===== config.mk =====
export PLATFORM = asap7
export DESIGN_NAME = mul_ctrl
export DESIGN_NICKNAME = d
export VERILOG_FILES = /design/src/rtl/mul_ctrl.sv
export SDC_FILE = /design/constraint.sdc
export NUM_CORES = 1
export LEC_CHECK = 0
export BUFFER_PORTS_ARGS = -buffer_cell BUFx4_ASAP7_75t_R
export CAP_MARGIN = 20
export CORE_ASPECT_RATIO = 1.4
export CORE_UTILIZATION = 50
export CORNER = TC
export DETAILED_ROUTE_END_ITERATION = 8
export HOLD_SLACK_MARGIN = 10.0
export PLACE_DENSITY = 0.82
export SLEW_MARGIN = 5
export SYNTH_ARGS = -nofsm -noshare
export SYNTH_HDL_FRONTEND = slang
export SYNTH_SLANG_ARGS = --single-unit
export TNS_END_PERCENT = 30

===== constraint.sdc =====
# times in ps, capacitances in fF
create_clock -name clk -period 690 [get_ports clk]
set_clock_uncertainty 20 [all_clocks]
set_input_delay 34.5 -clock clk [delete_from_list [all_inputs] [get_ports clk]]
set_output_delay 34.5 -clock clk [all_outputs]
set_load 10 [all_outputs]

===== src/rtl/mul_ctrl.sv =====
// rtl/mul_ctrl.sv - multiplier sequencing controller with one-entry result cache and completion watchdog
module mul_ctrl #(
  parameter int MAX_CYCLES = 64
) (
  input  logic        clk,
  input  logic        reset_n,
  input  logic        req_valid,
  input  logic        req_sign0,
  input  logic        req_sign1,
  input  logic        req_hi,
  input  logic [31:0] req_m,
  input  logic [31:0] req_r,
  input  logic        flush,
  output logic        done,
  output logic [31:0] result,
  output logic        busy,
  output logic        err,
  output logic        core_go,
  output logic        core_sign0,
  output logic        core_sign1,
  output logic [31:0] core_m,
  output logic [31:0] core_r,
  input  logic        core_done,
  input  logic [63:0] core_result
);

  localparam int CW = $clog2(MAX_CYCLES + 1);
  localparam logic [CW-1:0] CNT_LAST = CW'(MAX_CYCLES - 1);

  typedef enum logic [1:0] {
    IDLE  = 2'd0,
    RUN   = 2'd1,
    DRAIN = 2'd2
  } state_t;

  state_t        state;
  state_t        state_nxt;
  logic [CW-1:0] cnt;

  logic          lat_sign0;
  logic          lat_sign1;
  logic [31:0]   lat_m;
  logic [31:0]   lat_r;

  logic          c_valid;
  logic          c_sign0;
  logic          c_sign1;
  logic [31:0]   c_m;
  logic [31:0]   c_r;
  logic [63:0]   c_prod;

  logic          err_q;

  logic          hit;
  logic          start;
  logic          timeout;
  logic          cache_wr;

  // The cache tag includes both signedness bits so MUL/MULHU pairs never alias.
  assign hit = c_valid & (req_m == c_m) & (req_r == c_r)
             & (req_sign0 == c_sign0) & (req_sign1 == c_sign1);

  assign start    = (state == IDLE) & req_valid & ~flush & ~hit;
  // Watchdog counts every cycle the core owes us a completion, including DRAIN.
  assign timeout  = ((state == RUN) | (state == DRAIN)) & ~core_done & (cnt == CNT_LAST);
  // A flushed op never reaches the cache, even when core_done lands in the flush cycle.
  assign cache_wr = (state == RUN) & core_done & ~flush;

  assign core_sign0 = lat_sign0;
  assign core_sign1 = lat_sign1;
  assign core_m     = lat_m;
  assign core_r     = lat_r;
  assign err        = err_q;

  // State register.
  always_ff @(posedge clk) begin
    if (!reset_n) begin
      state <= IDLE;
    end else begin
      state <= state_nxt;
    end
  end

  // Next-state selection; a flush only diverts to DRAIN because the core cannot be aborted.
  always_comb begin
    state_nxt = state;
    case (state)
      IDLE: begin
        if (start) begin
          state_nxt = RUN;
        end
      end
      RUN: begin
        if (core_done || timeout) begin
          state_nxt = IDLE;
        end else if (flush) begin
          state_nxt = DRAIN;
        end
      end
      DRAIN: begin
        if (core_done || timeout) begin
          state_nxt = IDLE;
        end
      end
      default: state_nxt = IDLE;
    endcase
  end

  // Outputs: start pulse on the first RUN cycle, zero-latency answer on a cache hit.
  always_comb begin
    busy    = (state != IDLE);
    core_go = (state == RUN) && (cnt == '0);
    done    = req_valid & ~flush & hit & (state == IDLE);
    result  = req_hi ? c_prod[63:32] : c_prod[31:0];
  end

  // Operand latch, cycle counter, result cache and sticky watchdog error.
  always_ff @(posedge clk) begin
    if (!reset_n) begin
      cnt       <= '0;
      lat_sign0 <= 1'b0;
      lat_sign1 <= 1'b0;
      lat_m     <= '0;
      lat_r     <= '0;
      c_valid   <= 1'b0;
      c_sign0   <= 1'b0;
      c_sign1   <= 1'b0;
      c_m       <= '0;
      c_r       <= '0;
      c_prod    <= '0;
      err_q     <= 1'b0;
    end else begin
      if (start) begin
        lat_sign0 <= req_sign0;
        lat_sign1 <= req_sign1;
        lat_m     <= req_m;
        lat_r     <= req_r;
        cnt       <= '0;
      end else if (state != IDLE) begin
        cnt <= cnt + CW'(1);
      end
      if (cache_wr) begin
        c_valid <= 1'b1;
        c_sign0 <= lat_sign0;
        c_sign1 <= lat_sign1;
        c_m     <= lat_m;
        c_r     <= lat_r;
        c_prod  <= core_result;
      end
      if (timeout) begin
        err_q <= 1'b1;
      end
    end
  end

endmodule


## Word-level counts from Yosys, hierarchy flattened

Cells that the tools add are included.

| operators by class | value |
|---|---|
| mux-type cells | 6 |
| eq/ne operators | 10 |
| reductions and logical operators | 7 |
| shift operators | 0 |
| multipliers | 0 |
| add/sub/neg operators | 1 |
| div/mod/pow operators | 0 |
| bitwise operators | 19 |
| magnitude comparators | 0 |

Operators with widths:

| operator | number |
|---|---|
| 32-bit == test | 2 |
| 32-bit two-way mux | 1 |
| 1-bit AND | 14 |
| 2-bit two-way mux | 4 |
| 7-bit by 1-bit adder with 7-bit output (second input constant) | 1 |
| 7-bit by 6-bit == test with 1-bit output (second input constant) | 1 |
| 7-bit logical NOT | 1 |
| 2-bit case mux with 3 select lines | 1 |
| 1-bit inverter | 4 |
| 3-bit by 2-bit inequality test with 1-bit output (second input constant) | 1 |
| 3-bit AND reduction | 1 |
| 1-bit == test | 2 |
| 2-bit by 1-bit == test with 1-bit output (second input constant) | 1 |
| 2-bit == test (second input constant) | 1 |
| 2-bit logical NOT | 1 |
| 2-bit by 1-bit inequality test with 1-bit output (second input constant) | 1 |
| 2-bit inequality test (second input constant) | 1 |
| 2-bit nonzero test | 1 |
| 2-bit OR reduction | 1 |
| 1-bit logical AND | 1 |
| 1-bit logical OR | 1 |
| 1-bit bitwise OR | 1 |

| storage, ports and cells | value |
|---|---|
| bits in latches | 0 |
| bits of input ports | 136 |
| bits in read-only memories | 0 |
| output and inout port bits | 102 |
| memory bits (writable) | 0 |
| logic and storage cells | 56 |
| memories | 0 |
| flip-flop bits (word level) | 207 |

## Logic depth before layout (Yosys ltp)

Gate-level depths: netlist of the first run.

| depth | value |
|---|---|
| word-level depth | 9 |
| depth in mapped cells | 10 |
| mapped depth without buffers | 7 |

## Least setup slack after synthesis of the first run

OpenSTA, ideal clock, no wires.

| timing path | value |
|---|---|
| kind | register to output |
| start point | reg c_m[26] |
| end point | out done |
| arrival | 375.5 ps |
| path slack | 260.0 ps |
| required time | 635.5 ps |
| cell stages (with the launch flop) | 11 |
| buffers on the path | 3 |
| path through | DFFHQNx1 -> AO22x1 -> OR5x1 -> OR5x1 -> OR5x1 -> OR5x1 -> BUFx6f -> BUFx12f -> BUFx12f -> INVx1 -> AND2x2 |

| on the way | value |
|---|---|
| cells in the longest elaborated chain, start to end | 7 |

Ends and longest elaborated chain:

| element | RTL line | text |
|---|---|---|
| from (decl) | 48 | `logic [31:0] c_m;` |
| from (signal assigned) | 146 | `c_m <= lat_m;` |
| 32-bit == test | 60 | `assign hit = c_valid & (req_m == c_m) & (req_r == c_r)` |
| 1-bit AND (2 in series) | 60 |  |
| 1-bit AND (2 in series) | 61 | `& (req_sign0 == c_sign0) & (req_sign1 == c_sign1);` |
| 1-bit AND (2 in series) | 113 | `done = req_valid & ~flush & hit & (state == IDLE);` |
| to (decl) | 14 | `output logic done,` |

Every way passes these cells.

## Worst setup path after layout of the first run

Same ends and word-level chain as after synthesis.

==> results.py, run 1 <==
metrics = {
    "synthesis": {
        "prevailing_post_synth_register_cell": "DFFHQNx1",
        "synth_most_common_cell": "DFFHQNx1",
        "async_flop_share_pct": 0,
        "synth_sequential_area_ratio_pct": 45.0,
        "yosys.area.top_type": "DFFHQNx1",
        "syn-mean-instance-area_um2": 0.135,
        "most_numerous_cell_types_in_the_synthesized_netlist": "207 x DFFHQNx1, 196 x OA211x2, 135 x NAND2x1",
        "largest_cells_by_area_after_synthesis": "DFFHQNx1 45%, OA211x2 17%, NAND2x1 8.8%",
        "synthCells": 991,
        "syn_area_um2": 134,
        "synth-warning-count": 1,
        "postSynthNetCount": 1127,
        "netlist-cell-type-count": 27,
        "synthDominantCellAreaShare_pct": 45.0,
        "yosys_register_bits": 207,
    },
    "die": {
        "die_area_um2": 338,
        "boundaryPins": 238,
        "die_height_um": 21.4,
        "die_w_um": 15.8,
        "initial_core_util_pct": 50.8,
        "row_count": 71,
        "placeableCoreArea_um2": 264,
    },
    "critical_path": {
        "max_stage_delay_ps": 79,
        "crit_path_class": "flip-flop to primary output",
        "crit_path_top_delay_cell": "BUFx3",
        "cp.depth": 9,
        "maximum_fanout_count_along_the_critical_path": 68,
        "timing.critical_path.to_type": "primary output",
        "cp.required_ps": 636,
        "number_of_buffer_and_inverter_instances_along_the_worst_setup_path": 3,
        "crit_family": "simple AND/OR/NAND/NOR gates",
        "worst_setup_path_start_kind": "flip-flop",
        "critPathMostFrequentCell": "OR5x1",
        "worst_r2r_path_depth": 9,
        "cp.arrival_ps": 556,
        "crit_path_cell_trace": "AO22x1 -> OR5x1 -> OR5x1 -> OR5x1 -> OR5x1 -> BUFx3 -> INVx1 -> AND2x2 -> BUFx4",
    },
    "detailed_routing": {
        "drtAntennaViolNets": 0,
        "detailedRoute.firstIterationViolations": 335,
        "num_vias": 13000,
        "vias_per_cell": 6.99,
        "first_pass_iters": 4,
        "drc_errors": 0,
        "wire_per_inst_um": 2.29,
        "route.final.wire_length_um": 4250,
    },
    "layout": {
        "layout.nets": 1836,
        "antenna_cells_inserted": 0,
        "drive_above_1_share_pct": 62.4,
        "signed_area_change_from_the_synthesized_netlist_to_the_final_layout_pct": 49.6,
        "final-instance-count-excl-fill": 1855,
    },
    "hold_path": {
        "hold_path.class": "primary input to flip-flop",
        "hold_depth": 5,
    },
    "placed_design": {
        "placement.io_buffers": 237,
        "place.gp.congestion": 0.568,
        "dpl.cell_count": 1293,
        "place.detailed.hpwl_um": 2270,
    },
    "timing": {
        "period_needed_ps": 610,
        "rsz0062_at_grt": "false",
        "report.final.hold_viol_count": 0,
        "fmax_ghz": 1.64,
        "worstMarginPinSlew_ps": 277,
        "slew-limit-headroom_pct": 13.4,
        "drv_slew": 0,
        "setup-tns-final_ps": 0,
        "setup-violations-final": 0,
        "period_share_pct": 88.5,
    },
    "power": {
        "power.share.switching_pct": 27.8,
        "p_switching_uw": 241,
        "power_frac_comb_pct": 25.2,
        "pwr_density_cell_mw_per_mm2": 4310,
        "clock_power_share_pct": 30.6,
        "internal_power_summed_over_all_cells_uw": 624,
        "worst_ir_drop_vdd_uv": 1500,
        "power.leakage_uw": 0.199,
        "seq_power_share_pct": 44.2,
    },
    "grt": {
        "grt_pass1_wl_um": 5550,
        "sum_of_overflow_across_all_layers_after_global_routing": 0,
        "gr-usage-m3_pct": 28.2,
        "groute.layer.m2.usage_pct": 25.4,
        "grt_pass1_vias": 10900,
        "grtUsageTotal_pct": 12.7,
        "gr-usage-m4_pct": 3.93,
        "grt_max_degree": 150,
        "gr-max-usage-layer": "M3",
    },
    "clocking": {
        "ctsRootBufferMaster": "BUFx4",
        "cts_buffer_depth": 3,
        "cts_tree": "done",
        "cts_made_buffers": 24,
        "ctsResizeCount": 0,
        "tritoncts_num_sinks": 207,
        "post-cts-setup-buffers": 0,
        "worst_setup_hold_path_clk_slew_ps": 16,
        "clk_latency_ps": 99,
        "htree_num_levels": 1,
        "quantity_of_hold_fixing_buffers_added_after_cts": 267,
    },
    "outcome": {
        "outcome": "finished clean",
    },
    "job": {
        "max_cap_violations": 0,
    },
}
==> cell type report <==
cell class	count	area [µm²]
clock buffers	38	5.28
inverters	106	4.64
multi-input cells	594	62.3
clock inverters	1	0.117
well taps	142	4.14
repair buffers	767	63.8
fillers	983	63.4
flip-flops and latches	207	60.4
==> registers in the layout, summed over array words and instances (netlist names), 2 cells and up <==
register,flops
c_prod,64
c_m,32
c_r,32
core_m,32
core_r,32
cnt,7
state,2
==> final timing paths <==
| path | slack [ps] | start | end |
|---|---|---|---|
| worst max register to register | 181 | c_m[1]$_SDFFE_PN0P_ | core_r[7]$_SDFFE_PN0P_ |
| worst min-delay path | 13 | req_m[10] | core_m[10]$_SDFFE_PN0P_ |
| worst min register to register | 34 | err$_SDFFE_PN0P_ | err$_SDFFE_PN0P_ |
| worst max-delay path | 80 | c_m[26]$_SDFFE_PN0P_ | done |
==> power by group through the flow <==
stage / clock (µW) / sequential, µW / combinational [µW]
floorplan: 0 / 393 / 112
global placement: 0 / 393 / 164
detailed placement: 0 / 393 / 164
CTS: 263 / 382 / 187
global route: 276 / 382 / 223
finish: 265 / 382 / 218
==> worst reg2reg max path, stage delays in order (launching register included) <==
cell,delay [ps]
DFFHQNx1,59
XNOR2x2,45
OR4x1,42
OR5x1,38
OR5x1,47
OR5x1,55
BUFx3,79
AO21x1,58
OA211x2,36
BUFx2,22
==> routing by layer <==
| metal | vias up | wire length, µm |
|---|---|---|
| M5 | 0 | 215 |
| M4 | 211 | 502 |
| M6 | 0 | 0 |
| M1 | 4880 | - |
| M3 | 1105 | 2300 |
| M2 | 6767 | 1230 |
| M7 | - | 0 |
==> cells by family after synthesis <==
kind of cell    Yosys count  synth area share [%]
simple gates            195                  13.1
xor+xnor                 29                  3.47
compound gates          370                  29.8
buf+inv                 190                  8.52
flops                   207                  45.0
==> cells in the final DEF (no fill, tap or decap), drive strengths merged, types with 2 or more instances in the layout <==
master	n
OR2	2
AO221	4
AND2	3
OR3	6
INV	107
AND4	8
OAI22	12
OR5	9
AO22	9
AO21	113
NAND2	136
DFFHQN	207
XNOR2	28
AND3	6
OR4	8
BUF	805
OA21	32
NOR2	17
OA211	196
AOI21	2
==> stage by stage <==
step | total power (µW) | worst slack (ps) | utilization [%] | hold slack (ps) | instance area [µm²]
after floorplan | 505 | 260 | - | 30.4 | 134
after global placement | 557 | 186 | 59.2 | 33.9 | 156
after detailed placement | 558 | 188 | 59.2 | 33.7 | 156
after CTS | 833 | 81.3 | 68.6 | -43.8 | 181
after global routing | 882 | 63.8 | 76.0 | 10.3 | 201
final | 865 | 79.5 | 76.0 | 13.4 | 201
Power figures use the tool's default switching activity.
==> run 2, diff against run 1 <==
--- a/config.mk
+++ b/config.mk
@@ -14,2 +14,3 @@
 export HOLD_SLACK_MARGIN = 10.0
+export MAX_ROUTING_LAYER = M5
 export PLACE_DENSITY = 0.82
==> constraint.sdc (replaced) <==
# times in ps, capacitances in fF
create_clock -name clk -period 690 [get_ports clk]
set_clock_uncertainty 20 [all_clocks]
set_input_delay 103.5 -clock clk [delete_from_list [all_inputs] [get_ports clk]]
set_output_delay 103.5 -clock clk [all_outputs]
set_load 10 [all_outputs]
==> run 2 against run 1 <==
  * Via count is 22% lower
  * Power is 7.5% lower
  * Critical path type unchanged
  * Largest cell class is now multi-input gates
  * Register-to-register slack better by 5 ps
  * Global-route usage is 2.1 points higher
  * Die area stayed put
  * Sequential cell count stayed put
  * Setup slack better by 22 ps
  * Combinational power is 24% lower
  * Final cell count is 28% lower
==> results.py, run 2 (synthesis gave the netlist of run 1 again) <==
metrics = {
    "detailed_routing": {
        "vias_per_cell": 7.59,
        "wire_per_inst_um": 2.48,
        "num_vias": 10100,
        "detailedRoute.firstIterationViolations": 298,
        "first_pass_iters": 4,
        "drc_errors": 0,
        "drtAntennaViolNets": 0,
        "route.final.wire_length_um": 3300,
    },
    "placed_design": {
        "place.detailed.hpwl_um": 2320,
        "place_worst_setup_slack_ps": 132,
        "detailed_place.area_um2": 157,
        "placement.io_buffers": 237,
        "place.gp.congestion": 0.615,
    },
    "clocking": {
        "cts_made_buffers": 23,
        "htree_num_levels": 1,
        "cts_buffer_depth": 3,
        "ctsResizeCount": 0,
        "quantity_of_hold_fixing_buffers_added_after_cts": 0,
        "post-cts-setup-buffers": 0,
        "tritoncts_num_sinks": 207,
        "cts_tree": "done",
        "worst_setup_hold_path_clk_slew_ps": 16,
        "ctsRootBufferMaster": "BUFx4",
        "clk_latency_ps": 97,
    },
    "grt": {
        "grt_max_degree": 145,
        "grt_pass1_wl_um": 4960,
        "sum_of_overflow_across_all_layers_after_global_routing": 0,
        "grtUsageTotal_pct": 14.8,
        "grt_pass1_vias": 9341,
    },
    "power": {
        "pwr_density_cell_mw_per_mm2": 4950,
        "total_power_uw": 800,
        "power.leakage_uw": 0.155,
        "worst_ir_drop_vdd_uv": 1440,
    },
    "die": {
        "die_area_um2": 338,
        "placeableCoreArea_um2": 264,
        "row_count": 71,
        "boundaryPins": 238,
        "die_w_um": 15.8,
        "initial_core_util_pct": 50.8,
        "die_height_um": 21.4,
    },
    "layout": {
        "most_common_cell_after_layout_fill_and_taps_aside": "BUFx4",
        "most-common-layout-cells": "240 x BUFx4, 207 x DFFHQNx1, 196 x OA211x2",
        "largest_reg_flops": 64,
        "drive_above_1_share_pct": 45.9,
        "antenna_cells_inserted": 0,
        "top_register": "c_prod",
        "layout.nets": 1315,
        "postLayoutCellArea_um2": 162,
        "signed_area_change_from_the_synthesized_netlist_to_the_final_layout_pct": 20.6,
    },
    "critical_path": {
        "cp.arrival_ps": 465,
        "number_of_buffer_and_inverter_instances_along_the_worst_setup_path": 2,
        "worst_setup_path_start_kind": "flip-flop",
        "timing.critical_path.to_type": "primary output",
        "maximum_fanout_count_along_the_critical_path": 4,
        "critPathMostFrequentCell": "OR5x1",
        "crit_family": "simple AND/OR/NAND/NOR gates",
        "crit_path_top_delay_cell": "DFFHQNx1",
        "crit_path_class": "flip-flop to primary output",
        "startpoint": "c_m[26]$_SDFFE_PN0P_",
        "cp.required_ps": 567,
        "crit_path_cell_trace": "AO22x1 -> OR5x1 -> OR5x1 -> OR5x1 -> OR5x1 -> INVx1 -> AND2x2 -> BUFx4",
        "critical_path.reg2reg.startpoint": "c_m[26]$_SDFFE_PN0P_",
        "max_stage_delay_ps": 63,
    },
    "timing": {
        "fin_ws_ps": 101,
        "fmax_ghz": 1.70,
        "drv_slew": 0,
        "worstMarginPinSlew_ps": 300,
        "slew-limit-headroom_pct": 6.29,
        "setup-violations-final": 0,
        "setup-tns-final_ps": 0,
        "period_share_pct": 85.3,
        "period_needed_ps": 589,
        "rsz0062_at_grt": "false",
        "report.final.hold_viol_count": 0,
    },
    "outcome": {
        "outcome": "finished clean",
    },
    "job": {
        "max_cap_violations": 0,
    },
    "hold_path": {
        "worst_hold_startpoint": "core_result[59]",
        "hold_path.class": "primary input to flip-flop",
    },
}
==> run 2: changes by cell type in the layout (fill, tap and decap cells not counted), sizes merged <==
cell and change:
BUF -524, INV +1
==> run 2: final timing paths <==
path / endpoint / slack [ps] / cells after the start
hold / removal: c_prod[59]$_SDFFE_PN0P_ / 26 / 2
setup reg to reg: core_m[8]$_SDFFE_PN0P_ / 186 / 8
setup / recovery: done / 101 / 8
hold reg to reg: err$_SDFFE_PN0P_ / 34 / 1
==> run 2: cell type report <==
| class | count | area, µm² |
|---|---|---|
| Sequential cell | 207 | 60.4 |
| Clock inverter | 2 | 0.146 |
| Timing Repair Buffer | 247 | 25.2 |
| Multi-Input combinational cell | 594 | 62.3 |
| Fill cell | 1277 | 102 |
| Clock buffer | 34 | 4.91 |
| Tap cell | 142 | 4.14 |
| Inverter | 106 | 4.64 |
==> run 2: per-stage QoR <==
step,cells,utilization (%),hold WS [ps]
4_1_cts,1332,61.3,23.8
3_5_place_dp,1296,59.3,34.7
6_report,1332,61.3,26.3
2_1_floorplan,991,-,30.4
5_1_grt,1332,61.3,19.3
3_3_place_gp,1296,59.3,33.5
==> run 2: routing by layer <==
metal	up-vias	routed length (µm)	track usage, %
M2	5416	1130	24.1
M6	0	0	-
M3	710	1670	24.3
M4	154	348	3.30
M1	3836	-	-
M5	0	150	3.40
M7	-	0	-
==> run 2: power by group <==
group | total [µW] | switching, µW | leakage (µW) | internal, µW
registers | 382 | 6.99 | 0.0458 | 375
clock network | 254 | 123 | 0.00651 | 131
logic | 165 | 91.2 | 0.102 | 73.5
total | 800 | 221 | 0.155 | 579
==> run 3, diff against run 2 <==
- ABC_AREA: not set -> 0
- BUFFER_PORTS_ARGS: -buffer_cell BUFx4_ASAP7_75t_R -> -buffer_cell BUFx2_ASAP7_75t_R
==> run 3 against run 2 <==
  * Final area shrank 3.8%
  * Sequential share of layout area grew 1.5 points
  * Highest routed layer unchanged
  * Core utilization shrank 2.3 points
  * Critical path type unchanged
  * Critical path depth is the same
  * Combinational power shrank 8%
  * Count of clock-buffer cells in the layout shrank 1
  * Non-clock buffer count grew 7
  * Largest cell class unchanged
==> results.py, run 3 (synthesis gave the netlist of run 1 again) <==
metrics = {
    "outcome": {
        "outcome": "finished clean",
    },
    "clocking": {
        "clk_latency_ps": 97,
        "worst_setup_hold_path_clk_slew_ps": 16,
        "ctsRootBufferMaster": "BUFx4",
        "ctsResizeCount": 0,
        "cts_made_buffers": 23,
        "tritoncts_num_sinks": 207,
        "cts_buffer_depth": 3,
        "quantity_of_hold_fixing_buffers_added_after_cts": 0,
        "cts_tree": "done",
        "htree_num_levels": 1,
        "post-cts-setup-buffers": 0,
    },
    "layout": {
        "final-instance-count-excl-fill": 1337,
        "final-seq-area_um2": 60.4,
        "layout.nets": 1322,
        "most_common_cell_after_layout_fill_and_taps_aside": "BUFx2",
        "top_register": "c_prod",
        "multiInputGateArea_um2": 62.3,
        "drive_above_1_share_pct": 46.1,
        "filler_cell_count": 1321,
        "postLayoutCellArea_um2": 156,
        "largest_reg_flops": 64,
        "antenna_cells_inserted": 0,
        "most-common-layout-cells": "243 x BUFx2, 207 x DFFHQNx1, 196 x OA211x2",
        "signed_area_change_from_the_synthesized_netlist_to_the_final_layout_pct": 16.1,
    },
    "power": {
        "p_switching_uw": 217,
        "seq_power_share_pct": 49.2,
        "power.leakage_uw": 0.142,
        "clock_power_share_pct": 31.3,
        "power.share.switching_pct": 28.0,
        "pwr_density_cell_mw_per_mm2": 4990,
        "power_frac_comb_pct": 19.5,
        "internal_power_summed_over_all_cells_uw": 558,
        "worst_ir_drop_vdd_uv": 1390,
    },
    "detailed_routing": {
        "detailedRoute.firstIterationViolations": 346,
        "num_vias": 10100,
        "route.final.wire_length_um": 3280,
        "wire_per_inst_um": 2.45,
        "drtAntennaViolNets": 0,
        "vias_per_cell": 7.58,
        "drc_errors": 0,
        "first_pass_iters": 4,
    },
    "grt": {
        "grt_pass1_vias": 9340,
        "sum_of_overflow_across_all_layers_after_global_routing": 0,
        "grt_max_degree": 80,
        "grtUsageTotal_pct": 14.8,
        "grt_pass1_wl_um": 4950,
    },
    "timing": {
        "report.final.hold_viol_count": 0,
        "setup-tns-final_ps": 0,
        "period_share_pct": 92.8,
        "whs_ps": 18.3,
        "rsz0062_at_grt": "false",
        "period_needed_ps": 640,
        "slew-limit-headroom_pct": 36.5,
        "fin_ws_ps": 49.5,
        "drv_slew": 0,
        "setup-violations-final": 0,
        "fmax_ghz": 1.56,
        "worstMarginPinSlew_ps": 203,
    },
    "critical_path": {
        "cp.arrival_ps": 517,
        "cp.required_ps": 567,
        "worst_r2r_path_depth": 8,
        "maximum_fanout_count_along_the_critical_path": 15,
        "worst_setup_path_start_kind": "flip-flop",
        "reg2reg_to": "cnt[2]$_SDFFE_PP0P_",
        "startpoint": "c_m[26]$_SDFFE_PN0P_",
        "number_of_buffer_and_inverter_instances_along_the_worst_setup_path": 2,
        "timing.critical_path.to_type": "primary output",
        "max_stage_delay_ps": 87,
        "crit_path_cell_trace": "AO22x1 -> OR5x1 -> OR5x1 -> OR5x1 -> OR5x1 -> INVx1 -> AND2x2 -> BUFx2",
        "crit_path_class": "flip-flop to primary output",
        "critical_path.reg2reg.startpoint": "c_m[26]$_SDFFE_PN0P_",
        "crit_path_top_delay_cell": "OR5x1",
        "worst-r2r-setup-slack_ps": 122,
        "crit_family": "simple AND/OR/NAND/NOR gates",
        "critPathMostFrequentCell": "OR5x1",
    },
    "die": {
        "die_height_um": 21.4,
        "row_count": 71,
        "die_area_um2": 338,
        "boundaryPins": 238,
        "initial_core_util_pct": 50.8,
        "die_w_um": 15.8,
        "placeableCoreArea_um2": 264,
    },
    "hold_path": {
        "hold_depth": 2,
        "hold_path.class": "primary input to flip-flop",
        "min_delay_worst_endpoint": "c_prod[4]$_SDFFE_PN0P_",
        "worst_hold_startpoint": "core_result[4]",
    },
    "placed_design": {
        "place_worst_setup_slack_ps": 81.4,
        "place.gp.congestion": 0.629,
        "detailed_place.area_um2": 151,
        "dpl.cell_count": 1303,
        "place.detailed.hpwl_um": 2380,
        "placement.io_buffers": 237,
    },
    "job": {
        "max_cap_violations": 0,
    },
}
-- run 3: worst reg2reg max path: cells and delay by family (launching register included) --
kind                   cells  stage delay, ps
AO/OA/AOI/OAI              1              37
buffers and inverters      1              60
flip-flops                 1              67
AND/OR/NAND/NOR            6             371
-- run 3: how the worst max path moves through the flow --
stage                          end  slack [ps]  cells past startpoint
2_1_floorplan                 done         152                     10
3_5_place_dp   cnt[4]$_SDFFE_PP0P_          81                      9
3_3_place_gp   cnt[2]$_SDFFE_PP0P_          86                      9
5_1_grt                       done          37                      8
4_1_cts                       done          52                      8
6_report                      done          50                      8
-- run 3: metrics by stage --
stage | utilization, % | power [µW]
detailed placement | 57.1 | 544
CTS | 58.9 | 777
global placement | 56.9 | 542
floorplan | - | 505
finish | 58.9 | 776
global route | 58.9 | 793
-- run 3: metal layers --
metal  global-route usage [%]  wire length (µm)
M2                       24.5              1110
M3                       24.2              1660
M4                       3.56               385
M5                       2.71               125
M6                          -                 0
M7                          -                 0
-- run 3: power groups by stage --
stage                     clock network, µW  registers, µW  logic, µW
after floorplan                           0            393        112
after global placement                    0            393        149
after detailed placement                  0            394        150
after CTS                               244            382        151
after global routing                    255            382        156
final                                   243            382        151
-- run 3: layout make-up --
cell class                 count  area share, %
clock buffer                  33           3.00
clock inverter                 1         0.0469
timing repair buffer         254           12.5
inverter                     106           2.98
multi-input combinational    594           40.0
sequential                   207           38.8
tap                          142           2.66
